### src/rtl/simon_pkg.sv
// -----------------------------------------------------------------------------
// simon_pkg
// Shared definitions for the Simon Says phase sequencer: FSM state encoding,
// 2-bit debug phase codes, round counter width and a state-to-phase helper.
// -----------------------------------------------------------------------------
package simon_pkg;

    localparam int ROUND_W = 4;

    typedef enum logic [2:0] {
        S_IDLE  = 3'd0,
        S_GEN   = 3'd1,
        S_DISP  = 3'd2,
        S_WAIT  = 3'd3,
        S_CHECK = 3'd4,
        S_NEXT  = 3'd5,
        S_WIN   = 3'd6,
        S_LOSE  = 3'd7
    } state_t;

    localparam logic [1:0] PHASE_IDLE  = 2'b00;
    localparam logic [1:0] PHASE_DISP  = 2'b01;
    localparam logic [1:0] PHASE_WAIT  = 2'b10;
    localparam logic [1:0] PHASE_CHECK = 2'b11;

    // Debug phase code; idle, generate, round advance and end states all read 00.
    function automatic logic [1:0] phase_of(input state_t s);
        case (s)
            S_DISP:  phase_of = PHASE_DISP;
            S_WAIT:  phase_of = PHASE_WAIT;
            S_CHECK: phase_of = PHASE_CHECK;
            default: phase_of = PHASE_IDLE;
        endcase
    endfunction

endpackage

### src/rtl/simon_timeout_timer.sv
// -----------------------------------------------------------------------------
// simon_timeout_timer
// Player-input inactivity counter used while the game waits for button presses.
// Ports:
//   clk, rst_n  - clock, asynchronous active-low reset
//   i_clear     - force count to 0 (held while not waiting for the player)
//   i_reload    - any colour button pressed: restart the count from 0
//   i_enable    - count one per cycle
//   o_tc        - terminal count: count == TIMEOUT_CYCLES-1 while enabled
// -----------------------------------------------------------------------------
module simon_timeout_timer #(
    parameter int              TO_W           = 24,
    parameter logic [TO_W-1:0] TIMEOUT_CYCLES = 24'd5_000_000
) (
    input  logic clk,
    input  logic rst_n,
    input  logic i_clear,
    input  logic i_reload,
    input  logic i_enable,
    output logic o_tc
);

    localparam logic [TO_W-1:0] TC_VAL = TIMEOUT_CYCLES - TO_W'(1);

    logic [TO_W-1:0] r_cnt;
    logic            w_at_tc;

    assign w_at_tc = (r_cnt == TC_VAL);
    assign o_tc    = i_enable & w_at_tc;

    always_ff @(posedge clk or negedge rst_n) begin
        if (!rst_n) begin
            r_cnt <= '0;
        end else if (i_clear || i_reload) begin
            r_cnt <= '0;
        end else if (i_enable && !w_at_tc) begin
            // Holding at the terminal value keeps the flag stable instead of wrapping.
            r_cnt <= r_cnt + TO_W'(1);
        end
    end

endmodule

### src/rtl/simon_game_ctrl.sv
// -----------------------------------------------------------------------------
// simon_game_ctrl
// Central phase sequencer for the Simon Says datapath. One FSM drives the
// generate / display / wait / check stage enables, owns the round counter,
// per-round stage resets, the player-input timeout and the win/lose status.
// Ports:
//   clk, rst_n              - clock, asynchronous active-low reset
//   start                   - start button level (rising edge starts a game)
//   abort                   - synchronous soft reset, active high
//   btn_any                 - any colour button; restarts the timeout
//   gen_done/disp_done/wait_done - stage completion levels
//   check_pass/check_fail   - check stage result
//   gen_en/disp_en/wait_en/check_en - registered stage enables
//   stage_rst               - one-cycle reset pulse to display/wait/check
//   round                   - current round; sequence length = round+1
//   phase                   - debug code 00 idle/gen, 01 disp, 10 wait, 11 check
//   game_win/game_lose/timed_out - sticky status flags
// All outputs are registered from the next-state decode so they line up with
// the state register.
// -----------------------------------------------------------------------------
module simon_game_ctrl
    import simon_pkg::*;
#(
    parameter int              MAX_ROUNDS     = 16,
    parameter int              TO_W           = 24,
    parameter logic [TO_W-1:0] TIMEOUT_CYCLES = 24'd5_000_000
) (
    input  logic               clk,
    input  logic               rst_n,
    input  logic               start,
    input  logic               abort,
    input  logic               btn_any,
    input  logic               gen_done,
    input  logic               disp_done,
    input  logic               wait_done,
    input  logic               check_pass,
    input  logic               check_fail,
    output logic               gen_en,
    output logic               disp_en,
    output logic               wait_en,
    output logic               check_en,
    output logic               stage_rst,
    output logic [ROUND_W-1:0] round,
    output logic [1:0]         phase,
    output logic               game_win,
    output logic               game_lose,
    output logic               timed_out
);

    localparam logic [ROUND_W-1:0] LAST_ROUND = ROUND_W'(MAX_ROUNDS - 1);

    state_t             r_state, w_state_nxt;
    logic [ROUND_W-1:0] r_round, w_round_nxt;
    logic               r_win, w_win_nxt;
    logic               r_lose, w_lose_nxt;
    logic               r_to, w_to_nxt;
    logic               w_srst_nxt;
    logic               r_start_d;
    logic               r_start_armed;
    logic               w_start_rise;
    logic               w_tc;
    logic               w_timeout;

    // r_start_armed blocks a start held high through reset release from
    // looking like a fresh press: r_start_d holds no real sample until one
    // clock after reset.
    assign w_start_rise = start & ~r_start_d & r_start_armed;

    always_ff @(posedge clk or negedge rst_n) begin
        if (!rst_n) begin
            r_start_d     <= 1'b0;
            r_start_armed <= 1'b0;
        end else begin
            r_start_d     <= start;
            r_start_armed <= 1'b1;
        end
    end

    simon_timeout_timer #(
        .TO_W           (TO_W),
        .TIMEOUT_CYCLES (TIMEOUT_CYCLES)
    ) u_timer (
        .clk      (clk),
        .rst_n    (rst_n),
        .i_clear  (r_state != S_WAIT),
        .i_reload (btn_any),
        .i_enable (r_state == S_WAIT),
        .o_tc     (w_tc)
    );

    assign w_timeout = w_tc & ~btn_any;

    always_comb begin
        w_state_nxt = r_state;
        w_round_nxt = r_round;
        w_win_nxt   = r_win;
        w_lose_nxt  = r_lose;
        w_to_nxt    = r_to;
        w_srst_nxt  = 1'b0;
        if (abort) begin
            w_state_nxt = S_IDLE;
            w_round_nxt = '0;
            w_win_nxt   = 1'b0;
            w_lose_nxt  = 1'b0;
            w_to_nxt    = 1'b0;
            w_srst_nxt  = 1'b1;
        end else begin
            case (r_state)
                S_IDLE:  if (w_start_rise) w_state_nxt = S_GEN;
                S_GEN:   if (gen_done)     w_state_nxt = S_DISP;
                S_DISP:  if (disp_done)    w_state_nxt = S_WAIT;
                S_WAIT: begin
                    // A completed capture beats a timeout landing on the same cycle.
                    if (wait_done) begin
                        w_state_nxt = S_CHECK;
                    end else if (w_timeout) begin
                        w_state_nxt = S_LOSE;
                        w_lose_nxt  = 1'b1;
                        w_to_nxt    = 1'b1;
                    end
                end
                S_CHECK: begin
                    if (check_fail) begin
                        w_state_nxt = S_LOSE;
                        w_lose_nxt  = 1'b1;
                    end else if (check_pass) begin
                        if (r_round == LAST_ROUND) begin
                            w_state_nxt = S_WIN;
                            w_win_nxt   = 1'b1;
                        end else begin
                            w_state_nxt = S_NEXT;
                            w_srst_nxt  = 1'b1;
                            w_round_nxt = (r_round == '1) ? r_round : r_round + ROUND_W'(1);
                        end
                    end
                end
                S_NEXT:  w_state_nxt = S_DISP;
                S_WIN, S_LOSE: begin
                    if (w_start_rise) begin
                        w_state_nxt = S_GEN;
                        w_round_nxt = '0;
                        w_win_nxt   = 1'b0;
                        w_lose_nxt  = 1'b0;
                        w_to_nxt    = 1'b0;
                        w_srst_nxt  = 1'b1;
                    end
                end
                default: w_state_nxt = S_IDLE;
            endcase
        end
    end

    always_ff @(posedge clk or negedge rst_n) begin
        if (!rst_n) begin
            r_state   <= S_IDLE;
            r_round   <= '0;
            r_win     <= 1'b0;
            r_lose    <= 1'b0;
            r_to      <= 1'b0;
            gen_en    <= 1'b0;
            disp_en   <= 1'b0;
            wait_en   <= 1'b0;
            check_en  <= 1'b0;
            stage_rst <= 1'b0;
            phase     <= PHASE_IDLE;
        end else begin
            r_state   <= w_state_nxt;
            r_round   <= w_round_nxt;
            r_win     <= w_win_nxt;
            r_lose    <= w_lose_nxt;
            r_to      <= w_to_nxt;
            gen_en    <= (w_state_nxt == S_GEN);
            disp_en   <= (w_state_nxt == S_DISP);
            wait_en   <= (w_state_nxt == S_WAIT);
            check_en  <= (w_state_nxt == S_CHECK);
            stage_rst <= w_srst_nxt;
            phase     <= phase_of(w_state_nxt);
        end
    end

    assign round     = r_round;
    assign game_win  = r_win;
    assign game_lose = r_lose;
    assign timed_out = r_to;

endmodule

### config.mk
export PLATFORM = ihp-sg13g2
export DESIGN_NAME = simon_game_ctrl
export DESIGN_NICKNAME = d
export VERILOG_FILES = /design/src/rtl/simon_pkg.sv /design/src/rtl/simon_timeout_timer.sv /design/src/rtl/simon_game_ctrl.sv
export SDC_FILE = /design/constraint.sdc
export NUM_CORES = 1
export LEC_CHECK = 0
export BUFFER_PORTS_ARGS = -buffer_cell sg13g2_buf_2
export CORE_MARGIN = 20
export CORE_UTILIZATION = 31
export CTS_CLUSTER_DIAMETER = 50
export DETAILED_ROUTE_END_ITERATION = 10
export PLACE_DENSITY_LB_ADDON = 0.05
export REMOVE_ABC_BUFFERS = 1
export SKIP_CTS_REPAIR_TIMING = 1
export SYNTH_ARGS = -nofsm -noshare
export SYNTH_HDL_FRONTEND = slang
export SYNTH_SLANG_ARGS = --single-unit
### constraint.sdc
create_clock -name clk -period 3.55 [get_ports clk]
set_input_delay 1.065 -clock clk [delete_from_list [all_inputs] [get_ports clk]]
set_output_delay 1.065 -clock clk [all_outputs]
set_load 0.02 [all_outputs]
Word-level counts from Yosys, hierarchy flattened

Cells that the tools add are included.

Flip-flop bits (word level): 43
Bits of input ports: 10
Output and inout port bits: 14
Logic and storage cells: 96

$add $sub $neg: 2
Equality and inequality tests: 22
Multiplexer cells: 38
Bitwise gates (word level): 6
Reductions and logical operators: 14

Operator list:

| operator                                              | count |
|---|---|
| two-way mux 24 bit                                    | 2 |
| adder 24 x 1 -> 24 bit, second input constant         | 1 |
| == test 24 x 23 -> 1 bit, second input constant       | 1 |
| two-way mux 3 bit                                     | 8 |
| inequality test 3 bit, second input constant          | 8 |
| two-way mux 4 bit                                     | 5 |
| one-hot mux 3 bit (6 select lines)                    | 1 |
| == test 3 bit, second input constant                  | 5 |
| two-way mux 1 bit                                     | 15 |
| AND reduction 5 bit                                   | 3 |
| == test 3 x 2 -> 1 bit, second input constant         | 4 |
| one-hot mux 4 bit (2 select lines)                    | 1 |
| == test 3 x 1 -> 1 bit, second input constant         | 2 |
| one-hot mux 1 bit (2 select lines)                    | 3 |
| one-hot mux 2 bit (3 select lines)                    | 1 |
| nonzero test 3 bit                                    | 2 |
| adder 4 x 1 -> 4 bit, second input constant           | 1 |
| bitwise AND 1 bit                                     | 4 |
| == test 4 bit, second input constant                  | 1 |
| AND reduction 4 bit                                   | 1 |
| nonzero test 4 bit                                    | 1 |
| logical NOT 3 bit                                     | 1 |
| inequality test 3 x 2 -> 1 bit, second input constant | 1 |
| one-hot mux 1 bit (3 select lines)                    | 1 |
| other kinds (8)                                       | 9 |

Longest topological paths before layout

Gate-level depths: netlist of the first run.

Depth after elaboration: 9
Gate-level depth with buffers: 7
Gate-level depth less buffers: 6

Hierarchy

From an unflattened synthesis of the first run, not the netlist that was laid out.

Cells, all modules: 239
Area total of the unflattened synthesis: 4111.4 um^2

Modules (own cells, without submodules):

| module              | instances | cells an instance | area an instance (um^2) | sequential area each (um^2) |
|---|---|---|---|---|
| simon_timeout_timer | 1         | 134               | 2364.2                  | 1175.7 |
| simon_game_ctrl     | 1         | 105               | 1747.2                  | 930.8 |

Least setup slack after synthesis of the first run

Ideal clock, no wire load.

Kind: input to register
From: in start
To: reg r_round[3], in the netlist round[3]
Library setup time: 0.126 ns
Arrival: 1.786 ns
Data required time: 3.424 ns
Path slack: 1.638 ns
Stages on the path: 6
Path buffers: 0
Cells stage by stage: nand3b_1 o21ai_1 a21oi_1 inv_1 nand4_1 a21oi_1

Word-level cells in the longest chain between the ends: 4

RTL lines:

| item                            | line                   | text |
|---|---|---|
| from (decl)                     | simon_game_ctrl.sv:30  | `input logic start,` |
| bitwise AND 1 bit (2 in a row)  | simon_game_ctrl.sv:67  | `assign w_start_rise = start & ~r_start_d & r_start_armed;` |
| inequality test 3 bit (no line) | --                     |  |
| AND reduction 5 bit (no line)   | --                     |  |
| to (signal assigned)            | simon_game_ctrl.sv:168 | `r_round <= w_round_nxt;` |
| to (decl)                       | simon_game_ctrl.sv:53  | `logic [ROUND_W-1:0] r_round, w_round_nxt;` |

No other way between the ends.
A chain may end at the register's enable or synchronous reset.

Final worst setup path of the first run

Ends and elaborated chain as after synthesis.

==> results.py, run 1 <==
metrics = {
    "sta": {
        "max_freq_mhz": 502,
        "rsz0062_at_grt": "false",
        "finalMaxSlewViolations": 0,
        "final.period_utilization": 0.561,
        "tightest_slew_ns": 0.452,
        "fin_worst_skew_ns": 0.00459,
        "setup_viol": 0,
        "slew_headroom": 0.820,
        "finalSetupTns_ns": 0,
        "timing.final.hold_violations": 0,
        "fin_crit_ns": 1.99,
        "drv_fanout": 0,
    },
    "cts": {
        "htree_levels": 3,
        "cts_max_path_buffers": 2,
        "clock-sinks": 43,
        "root_buffer": "buf_4",
        "clkTransAtPathRegs_ns": 0.04,
        "clock_latency_ns": 0.23,
        "numCtsBuffers": 9,
        "cts_tree": "done",
    },
    "floorplan": {
        "nWellTaps": 0,
        "ios": 24,
        "die-height_um": 155,
        "num_rows": 29,
        "fp.coreArea_um2": 12600,
        "die_area_um2": 24000,
        "initial_utilization": 0.326,
        "dieWidth_um": 155,
    },
    "synthesis": {
        "ys_ff_latch": 43,
        "yosysWarnings": 1,
        "netlist_area_um2": 4100,
        "ys_seq_area_frac": 0.514,
        "synth.avg_cell_area_um2": 16.6,
        "synth_cells": 246,
        "yosysUniqueCellTypes": 34,
    },
    "placed_design": {
        "port_buffers": 23,
        "hpwl_mm": 5.59,
        "place.gp.congestion": 0.467,
        "placement.cell_area_um2": 4340,
    },
    "global_route": {
        "antenna_found_initial": 0,
        "track_usage": 0.0453,
        "grt_start_max_net_pins": 9,
        "grt_pass1_vias": 1932,
        "gr-total-overflow": 0,
        "grt_pass1_wl_mm": 12.0,
    },
    "worst_setup_path": {
        "cp_max_fo": 6,
        "critPathCaptureType": "flip-flop",
        "regToRegSetupSlack_ns": 1.92,
        "worst-path-buf-inv": 2,
        "cp_data_required_time_ns": 3.65,
        "cp_slowest_cell": "o21ai_1",
        "critical-path-max-stage-delay_ns": 0.27,
        "critPathKind": "in2reg",
        "cp_common_cell": "a21oi_1",
        "crit_family": "compound AO/OA/AOI/OAI gates",
        "critPathArrivalTime_ns": 2.10,
        "start_kind": "input pin",
        "crit_chain": "buf_2 > nand3b_1 > o21ai_1 > a21oi_1 > inv_1 > nand4_1 > a21oi_1",
    },
    "drt": {
        "drt_pass1_iterations": 4,
        "wl_per_cell_um": 25.3,
        "antenna_left": 0,
        "drc": 0,
        "drt-initial-drc-count": 85,
        "avgViaCountPerCell": 6.22,
        "wl_mm": 7.34,
        "dr_total_vias": 1805,
    },
    "layout": {
        "fin_nets": 297,
        "num_antenna_cells": 0,
        "area_delta_synth_final_pct": 9.92,
        "layout-drive-gt1-share": 0.134,
        "fin_util": 0.358,
        "finalInstanceArea_um2": 4500,
    },
    "flow_run": {
        "maxCapViolations": 0,
    },
    "outcome": {
        "outcome": "completed",
    },
    "power": {
        "ir_drop_mv": 2.37,
        "p_per_area_nw_per_um2": 222,
        "leakagePower_nw": 513,
    },
    "worst_hold_path": {
        "worstHoldPathType": "reg2reg",
    },
}
[report_power, final]
part,switching (W),internal [W]
Sequential,0.0000132,0.000683
Combinational,0.0000560,0.0000363
Clock,0.000113,0.0000974
[cell usage in the layout, fill, tap and decap left out, types with 3 or more instances in the layout]
cell and count:
a21oi_1 18, and2_1 8, and4_1 3, buf_1 14, buf_2 23, buf_4 9
dfrbpq_1 43, inv_1 18, nand2_1 17, nand2b_1 8, nand3_1 8, nand3b_1 4
nand4_1 10, nor2_1 34, nor2b_1 3, nor3_1 8, nor4_1 6, o21ai_1 12
or3_1 3, or4_1 4, xnor2_1 8, xor2_1 11
[final timing paths]
path,start,end,cells past startpoint
max,start,round[3],7
min,game_win,game_win,2
min in group asynchronous,rst_n,u_timer.r_cnt[9],1
max in group asynchronous,rst_n,r_state[0],3
min reg2reg,game_win,game_win,2
max reg2reg,u_timer.r_cnt[0],u_timer.r_cnt[13],7
[flip-flops by register name (all words and copies together), names as in the netlist]
name,flops
u_timer.r_cnt,24
round,4
r_state,3
phase,2
check_en,1
disp_en,1
game_lose,1
game_win,1
gen_en,1
r_start_armed,1
r_start_d,1
stage_rst,1
timed_out,1
wait_en,1
[cell families (layout without fill, tap and decap cells)]
family          after synthesis  count (layout)  share of synthesized area
compound gates               35              35                     0.0824
xor+xnor                     19              19                     0.0673
buf+inv                      20              64                     0.0323
flops                        43              43                      0.514
mux                           2               2                    0.00886
other cells                   1               1                    0.00177
simple gates                126             126                      0.293
[cells in the mapped netlist]
cell	number	area share
xnor2_1	8	0.028
or3_1	3	0.0093
nand3_1	8	0.018
nand3b_1	4	0.012
nand4_1	10	0.027
nor3_2	1	0.0040
nor2_1	34	0.060
a221oi_1	2	0.0071
a21oi_1	18	0.040
nand2b_1	8	0.018
buf_4	1	0.0035
a21o_1	2	0.0062
o21ai_1	12	0.027
buf_2	2	0.0044
or3_2	1	0.0035
nor2b_1	3	0.0066
mux2_1	2	0.0089
and3_1	2	0.0062
nand2_1	17	0.030
buf_1	4	0.0071
nor4_1	6	0.016
tiehi	1	0.0018
nor4_2	2	0.011
xor2_1	11	0.039
and4_1	3	0.011
a22oi_1	1	0.0026
or4_1	4	0.014
or4_2	1	0.0040
dfrbpq_1	43	0.51
or2_1	1	0.0022
and2_1	8	0.018
inv_1	13	0.017
nand2_2	2	0.0053
nor3_1	8	0.018
[area by class of cell]
cell class,count,area [um^2]
clock buffer,9,131
tie,1,7.26
sequential,43,2110
inverter,13,70.8
clock inverter,5,27.2
multi-input combinational,182,1850
fill,841,8070
timing repair buffer,37,310
[tightest hold or removal path: stages (launching register included)]
cell and delay, ns:
dfrbpq_1 0.18, a21oi_1 0.04, nor2_1 0.03
[per-stage QoR]
stage	hold WS [ns]	power, W	instances	setup slack, ns
3_3_place_gp	0.274	0.000800	276	1.32
2_1_floorplan	0.275	0.000758	239	1.26
4_1_cts	0.284	0.00101	290	1.57
5_1_grt	0.320	0.00104	290	1.46
6_report	0.284	0.000999	290	1.56
3_5_place_dp	0.273	0.000799	276	1.31
[layer usage]
metal	global-route usage	routed length, um	up-vias
Metal1	-	-	972
Metal2	0.108	3820	825
Metal3	0.0770	3460	8
Metal4	0	56	0
Metal5	0	0	-
No activity file was read; power rests on OpenSTA's default activity.
==> run 2: changes to the inputs <==
- clock period: 3.55 -> 1.7 ns (I/O delays scaled with it)
==> results.py, run 2 (same netlist as run 1, synthesis figures left out) <==
metrics = {
    "worst_hold_path": {
        "hold_start": "game_win",
        "min_path_cells": 2,
        "whs_endpoint": "game_win",
        "worstHoldPathType": "reg2reg",
    },
    "cts": {
        "cts_tree": "done",
        "root_buffer": "buf_4",
        "clkTransAtPathRegs_ns": 0.05,
        "numCtsBuffers": 9,
        "cts_max_path_buffers": 2,
        "clock-sinks": 43,
        "htree_levels": 3,
        "clock_latency_ns": 0.23,
    },
    "drt": {
        "dr_total_vias": 1782,
        "antenna_left": 0,
        "drc": 0,
        "drt_pass1_iterations": 4,
        "avgViaCountPerCell": 6.04,
        "wl_mm": 7.21,
        "drt-initial-drc-count": 46,
        "wl_per_cell_um": 24.4,
    },
    "power": {
        "leakagePower_nw": 510,
        "p_per_area_nw_per_um2": 460,
        "ir_drop_mv": 4.45,
    },
    "sta": {
        "max_freq_mhz": 720,
        "finalMaxSlewViolations": 0,
        "final.period_utilization": 0.817,
        "fin_worst_skew_ns": 0.00847,
        "timing.final.hold_violations": 0,
        "slew_headroom": 0.872,
        "rsz0062_at_grt": "false",
        "finalSetupTns_ns": 0,
        "setup_viol": 0,
        "tightest_slew_ns": 0.321,
        "fin_crit_ns": 1.39,
        "hold-worst-slack_ns": 0.288,
        "drv_fanout": 0,
    },
    "layout": {
        "layout-drive-gt1-share": 0.146,
        "finalNonFillerCells": 295,
        "num_antenna_cells": 0,
        "largest-register": "u_timer.r_cnt",
        "fin_nets": 302,
        "area_delta_synth_final_pct": 11.0,
        "fin_util": 0.361,
        "final_common_cell": "dfrbpq_1",
        "final_cell_mix": "dfrbpq_1, nor2_1, buf_2",
        "largest_reg_flops": 24,
    },
    "worst_setup_path": {
        "r2r_end": "u_timer.r_cnt[23]",
        "critical-path-max-stage-delay_ns": 0.29,
        "start_kind": "flip-flop",
        "crit_chain": "nand4_1 > buf_1 > buf_1 > or4_2 > nor4_1 > xnor2_1 > nor2_1",
        "cp_max_fo": 6,
        "r2r.worst_path.cells": 7,
        "worst-path-buf-inv": 2,
        "critPathArrivalTime_ns": 1.50,
        "regToRegSetupSlack_ns": 0.31,
        "cp_common_cell": "buf_1",
        "cp_data_required_time_ns": 1.81,
        "crit_family": "simple AND/OR/NAND/NOR gates",
        "critPathCaptureType": "flip-flop",
        "cp_slowest_cell": "or4_2",
        "critPathKind": "reg2reg",
        "reg2reg_from": "u_timer.r_cnt[0]",
    },
    "global_route": {
        "grt_start_max_net_pins": 9,
        "grt_pass1_wl_mm": 11.9,
        "antenna_found_initial": 0,
        "track_usage": 0.0441,
        "grt_pass1_vias": 1975,
        "gr-total-overflow": 0,
    },
    "floorplan": {
        "die-height_um": 155,
        "dieWidth_um": 155,
        "initial_utilization": 0.326,
        "num_rows": 29,
        "ios": 24,
        "nWellTaps": 0,
        "die_area_um2": 24000,
        "fp.coreArea_um2": 12600,
    },
    "placed_design": {
        "placedCellCount": 281,
        "place.gp.congestion": 0.468,
        "hpwl_mm": 5.49,
        "port_buffers": 23,
    },
    "flow_run": {
        "maxCapViolations": 0,
    },
    "outcome": {
        "outcome": "completed",
    },
}
==> run 2: cell types whose count changed in the layout (fill, tap and decap cells not counted), sizes merged <==
| cell | delta |
|---|---|
| buf | +5 |
==> run 2: report_power, final <==
part           internal, W  switching [W]  total, W
sequential         0.00143      0.0000284   0.00145
combinational    0.0000774       0.000115  0.000192
clock             0.000204       0.000242  0.000446
total              0.00171       0.000386   0.00209
==> run 2: worst reg2reg max path: cells and delay by family, from the launching register on <==
| kind | cells | stage delay, ns |
|---|---|---|
| XOR/XNOR | 1 | 0.13 |
| AND/OR/NAND/NOR | 4 | 0.62 |
| flip-flops | 1 | 0.23 |
| buffers and inverters | 2 | 0.30 |
==> run 2: how the worst max path moves through the flow <==
stage                startpoint  slack [ns]                 to  cells past startpoint
3_5_place_dp              start        0.12           phase[1]                      6
6_report       u_timer.r_cnt[0]        0.31  u_timer.r_cnt[23]                      7
4_1_cts        u_timer.r_cnt[0]        0.30  u_timer.r_cnt[23]                      7
3_3_place_gp              start        0.16           round[3]                      7
2_1_floorplan           btn_any       -0.03           phase[1]                      4
5_1_grt              r_state[0]        0.18           phase[0]                      5
==> run 2: area by class of cell <==
cell class	instances	area, um^2
multi-input cells	182	1850
flip-flops and latches	43	2110
fillers	846	8030
clock inverters	5	27.2
repair buffers	42	354
tie cells	1	7.26
inverters	13	70.8
clock buffers	9	131
==> run 2: per-layer routing <==
layer,vias up,track usage,wire length (um)
Metal5,-,0,0
Metal4,0,0,87
Metal1,978,-,-
Metal3,8,0.0750,3530
Metal2,796,0.105,3590
==> run 2: per-stage QoR <==
step           setup WS (ns)  power [W]  instance area (um^2)
3_5_place_dp           0.122    0.00167                  4390
2_1_floorplan        -0.0343    0.00158                  4030
4_1_cts                0.303    0.00212                  4550
5_1_grt                0.176    0.00218                  4550
3_3_place_gp           0.163    0.00167                  4390
6_report               0.311    0.00209                  4550
==> run 3: changes to the inputs <==
- ABC_AREA: unset -> 1
- clock period: 1.7 -> 1.3 ns (I/O delays scaled with it)
==> results.py, run 3 <==
metrics = {
    "cts": {
        "clkTransAtPathRegs_ns": 0.04,
        "htree_levels": 3,
        "clock-sinks": 43,
        "cts_tree": "done",
        "numCtsBuffers": 9,
        "root_buffer": "buf_4",
        "clock_latency_ns": 0.23,
        "cts_max_path_buffers": 2,
    },
    "floorplan": {
        "dieWidth_um": 152,
        "die-height_um": 152,
        "initial_utilization": 0.328,
        "nWellTaps": 0,
        "num_rows": 28,
        "ios": 24,
        "fp.coreArea_um2": 11800,
        "die_area_um2": 23000,
    },
    "power": {
        "p_per_area_nw_per_um2": 542,
        "ir_drop_mv": 6.81,
        "leakagePower_nw": 444,
        "power_w": 0.00263,
    },
    "sta": {
        "setup_ws_ns": -0.0871,
        "setup_viol": 13,
        "fin_worst_skew_ns": 0.00705,
        "drv_fanout": 0,
        "finalMaxSlewViolations": 0,
        "fin_crit_ns": 1.39,
        "finalSetupTns_ns": -0.652,
        "tightest_slew_ns": 0.202,
        "slew_headroom": 0.919,
        "rsz0062_at_grt": "true",
        "max_freq_mhz": 721,
        "final.period_utilization": 1.07,
        "timing.final.hold_violations": 0,
    },
    "global_route": {
        "gr-total-overflow": 0,
        "track_usage": 0.0442,
        "grt_start_max_net_pins": 9,
        "grt_pass1_wl_mm": 11.6,
        "grt_pass1_vias": 2039,
        "antenna_found_initial": 0,
    },
    "synthesis": {
        "synth_flop_cell": "dfrbpq_1",
        "synth_cells": 259,
        "synthTopCellsByArea": "dfrbpq_1, nor2_1, inv_1, nand2_1, nor3_1",
        "yosysWarnings": 1,
        "netlist_area_um2": 3870,
        "yosysUniqueCellTypes": 27,
        "synth_top_area_share": 0.545,
        "ys_seq_area_frac": 0.545,
        "synth_most_common_cell": "inv_1",
        "synth.avg_cell_area_um2": 14.9,
        "synth_common_cells": "inv_1, dfrbpq_1, nor2_1",
        "ys_ff_latch": 43,
        "yosys.area.top_type": "dfrbpq_1",
    },
    "drt": {
        "drt_pass1_iterations": 4,
        "dr_total_vias": 1890,
        "wl_per_cell_um": 19.6,
        "wirelength_metal2_mm": 3.73,
        "dr_wl_metal3_mm": 3.34,
        "dr_wl_metal4_um": 52,
        "avgViaCountPerCell": 5.19,
        "drt-initial-drc-count": 52,
        "antenna_left": 0,
        "wl_mm": 7.13,
        "drc": 0,
    },
    "layout": {
        "layout-drive-gt1-share": 0.209,
        "largest-register": "u_timer.r_cnt",
        "finalInstanceArea_um2": 4850,
        "final_common_cell": "buf_1",
        "largest_reg_flops": 24,
        "fin_nets": 371,
        "num_antenna_cells": 0,
        "final_cell_mix": "buf_1, inv_1, dfrbpq_1",
        "n_fill_cell": 778,
        "area_delta_synth_final_pct": 25.4,
    },
    "worst_setup_path": {
        "start_kind": "flip-flop",
        "critPathKind": "reg2reg",
        "cp_max_fo": 3,
        "regToRegSetupSlack_ns": -0.09,
        "critPathArrivalTime_ns": 1.49,
        "crit_start": "u_timer.r_cnt[0]",
        "r2r_end": "u_timer.r_cnt[19]",
        "cp_data_required_time_ns": 1.41,
        "critPathCaptureType": "flip-flop",
        "r2r.worst_path.cells": 11,
        "reg2reg_from": "u_timer.r_cnt[0]",
    },
    "placed_design": {
        "placement.cell_area_um2": 4480,
        "dp_worst_setup_slack_ns": -0.108,
        "place.gp.congestion": 0.488,
        "hpwl_mm": 5.58,
        "port_buffers": 23,
    },
    "worst_hold_path": {
        "hold_start": "game_lose",
        "whs_endpoint": "game_lose",
        "min_path_cells": 2,
        "worstHoldPathType": "reg2reg",
    },
    "flow_run": {
        "maxCapViolations": 0,
    },
    "outcome": {
        "violations": "setup timing",
        "outcome": "finished with violations",
    },
}
-- run 3: critical path, stage by stage (launching register included) --
cell and delay, ns:
dfrbpq_1 0.19, nand2_2 0.06, nor2_2 0.07, nand4_1 0.09, buf_4 0.10, nor3_2 0.09
buf_2 0.11, nand4_1 0.12, buf_1 0.11, nor4_2 0.17, and2_1 0.12, nor3_1 0.03
-- run 3: final cells by class --
type                            count  area (um^2)  area share
Inverter                           49          279      0.0576
Clock inverter                      5         27.2     0.00561
Timing Repair Buffer               93          762       0.157
Clock buffer                        9          131      0.0269
Multi-Input combinational cell    164         1530       0.316
Tie cell                            1         7.26     0.00150
Sequential cell                    43         2110       0.435
-- run 3: cell families after synthesis --
group                  count (synthesis)  synth area share
other                                  1           0.00188
buffers and inverters                 51            0.0755
AOI/OAI and AO/OA                     28            0.0689
and+or+nand+nor                      136             0.309
DFF                                   43             0.545
-- run 3: metrics by stage --
step,hold WS [ns],utilization,std cells
detailed placement,0.286,0.380,336
floorplan,0.276,-,257
CTS,0.294,0.393,350
global route,0.278,0.411,364
global placement,0.287,0.380,336
finish,0.295,0.411,364
-- run 3: report_power, final --
part           total, W  internal [W]  switching (W)
Sequential      0.00187       0.00185      0.0000189
Clock          0.000573      0.000266       0.000307
Combinational  0.000187     0.0000741       0.000112
-- run 3: how the worst max path moves through the flow --
| stage | endpoint | cells after the start |
|---|---|---|
| 2_1_floorplan | phase[0] | 11 |
| 3_3_place_gp | phase[1] | 11 |
| 3_5_place_dp | check_en | 9 |
| 4_1_cts | phase[0] | 11 |
| 5_1_grt | u_timer.r_cnt[19] | 11 |
| 6_report | u_timer.r_cnt[19] | 11 |
-- run 3: layer usage --
layer / share of wire / vias up / GRT usage
Metal5: 0 / - / 0
Metal4: 0.0073 / 0 / 0
Metal3: 0.47 / 16 / 0.0789
Metal2: 0.52 / 800 / 0.0999
Metal1: - / 1074 / -
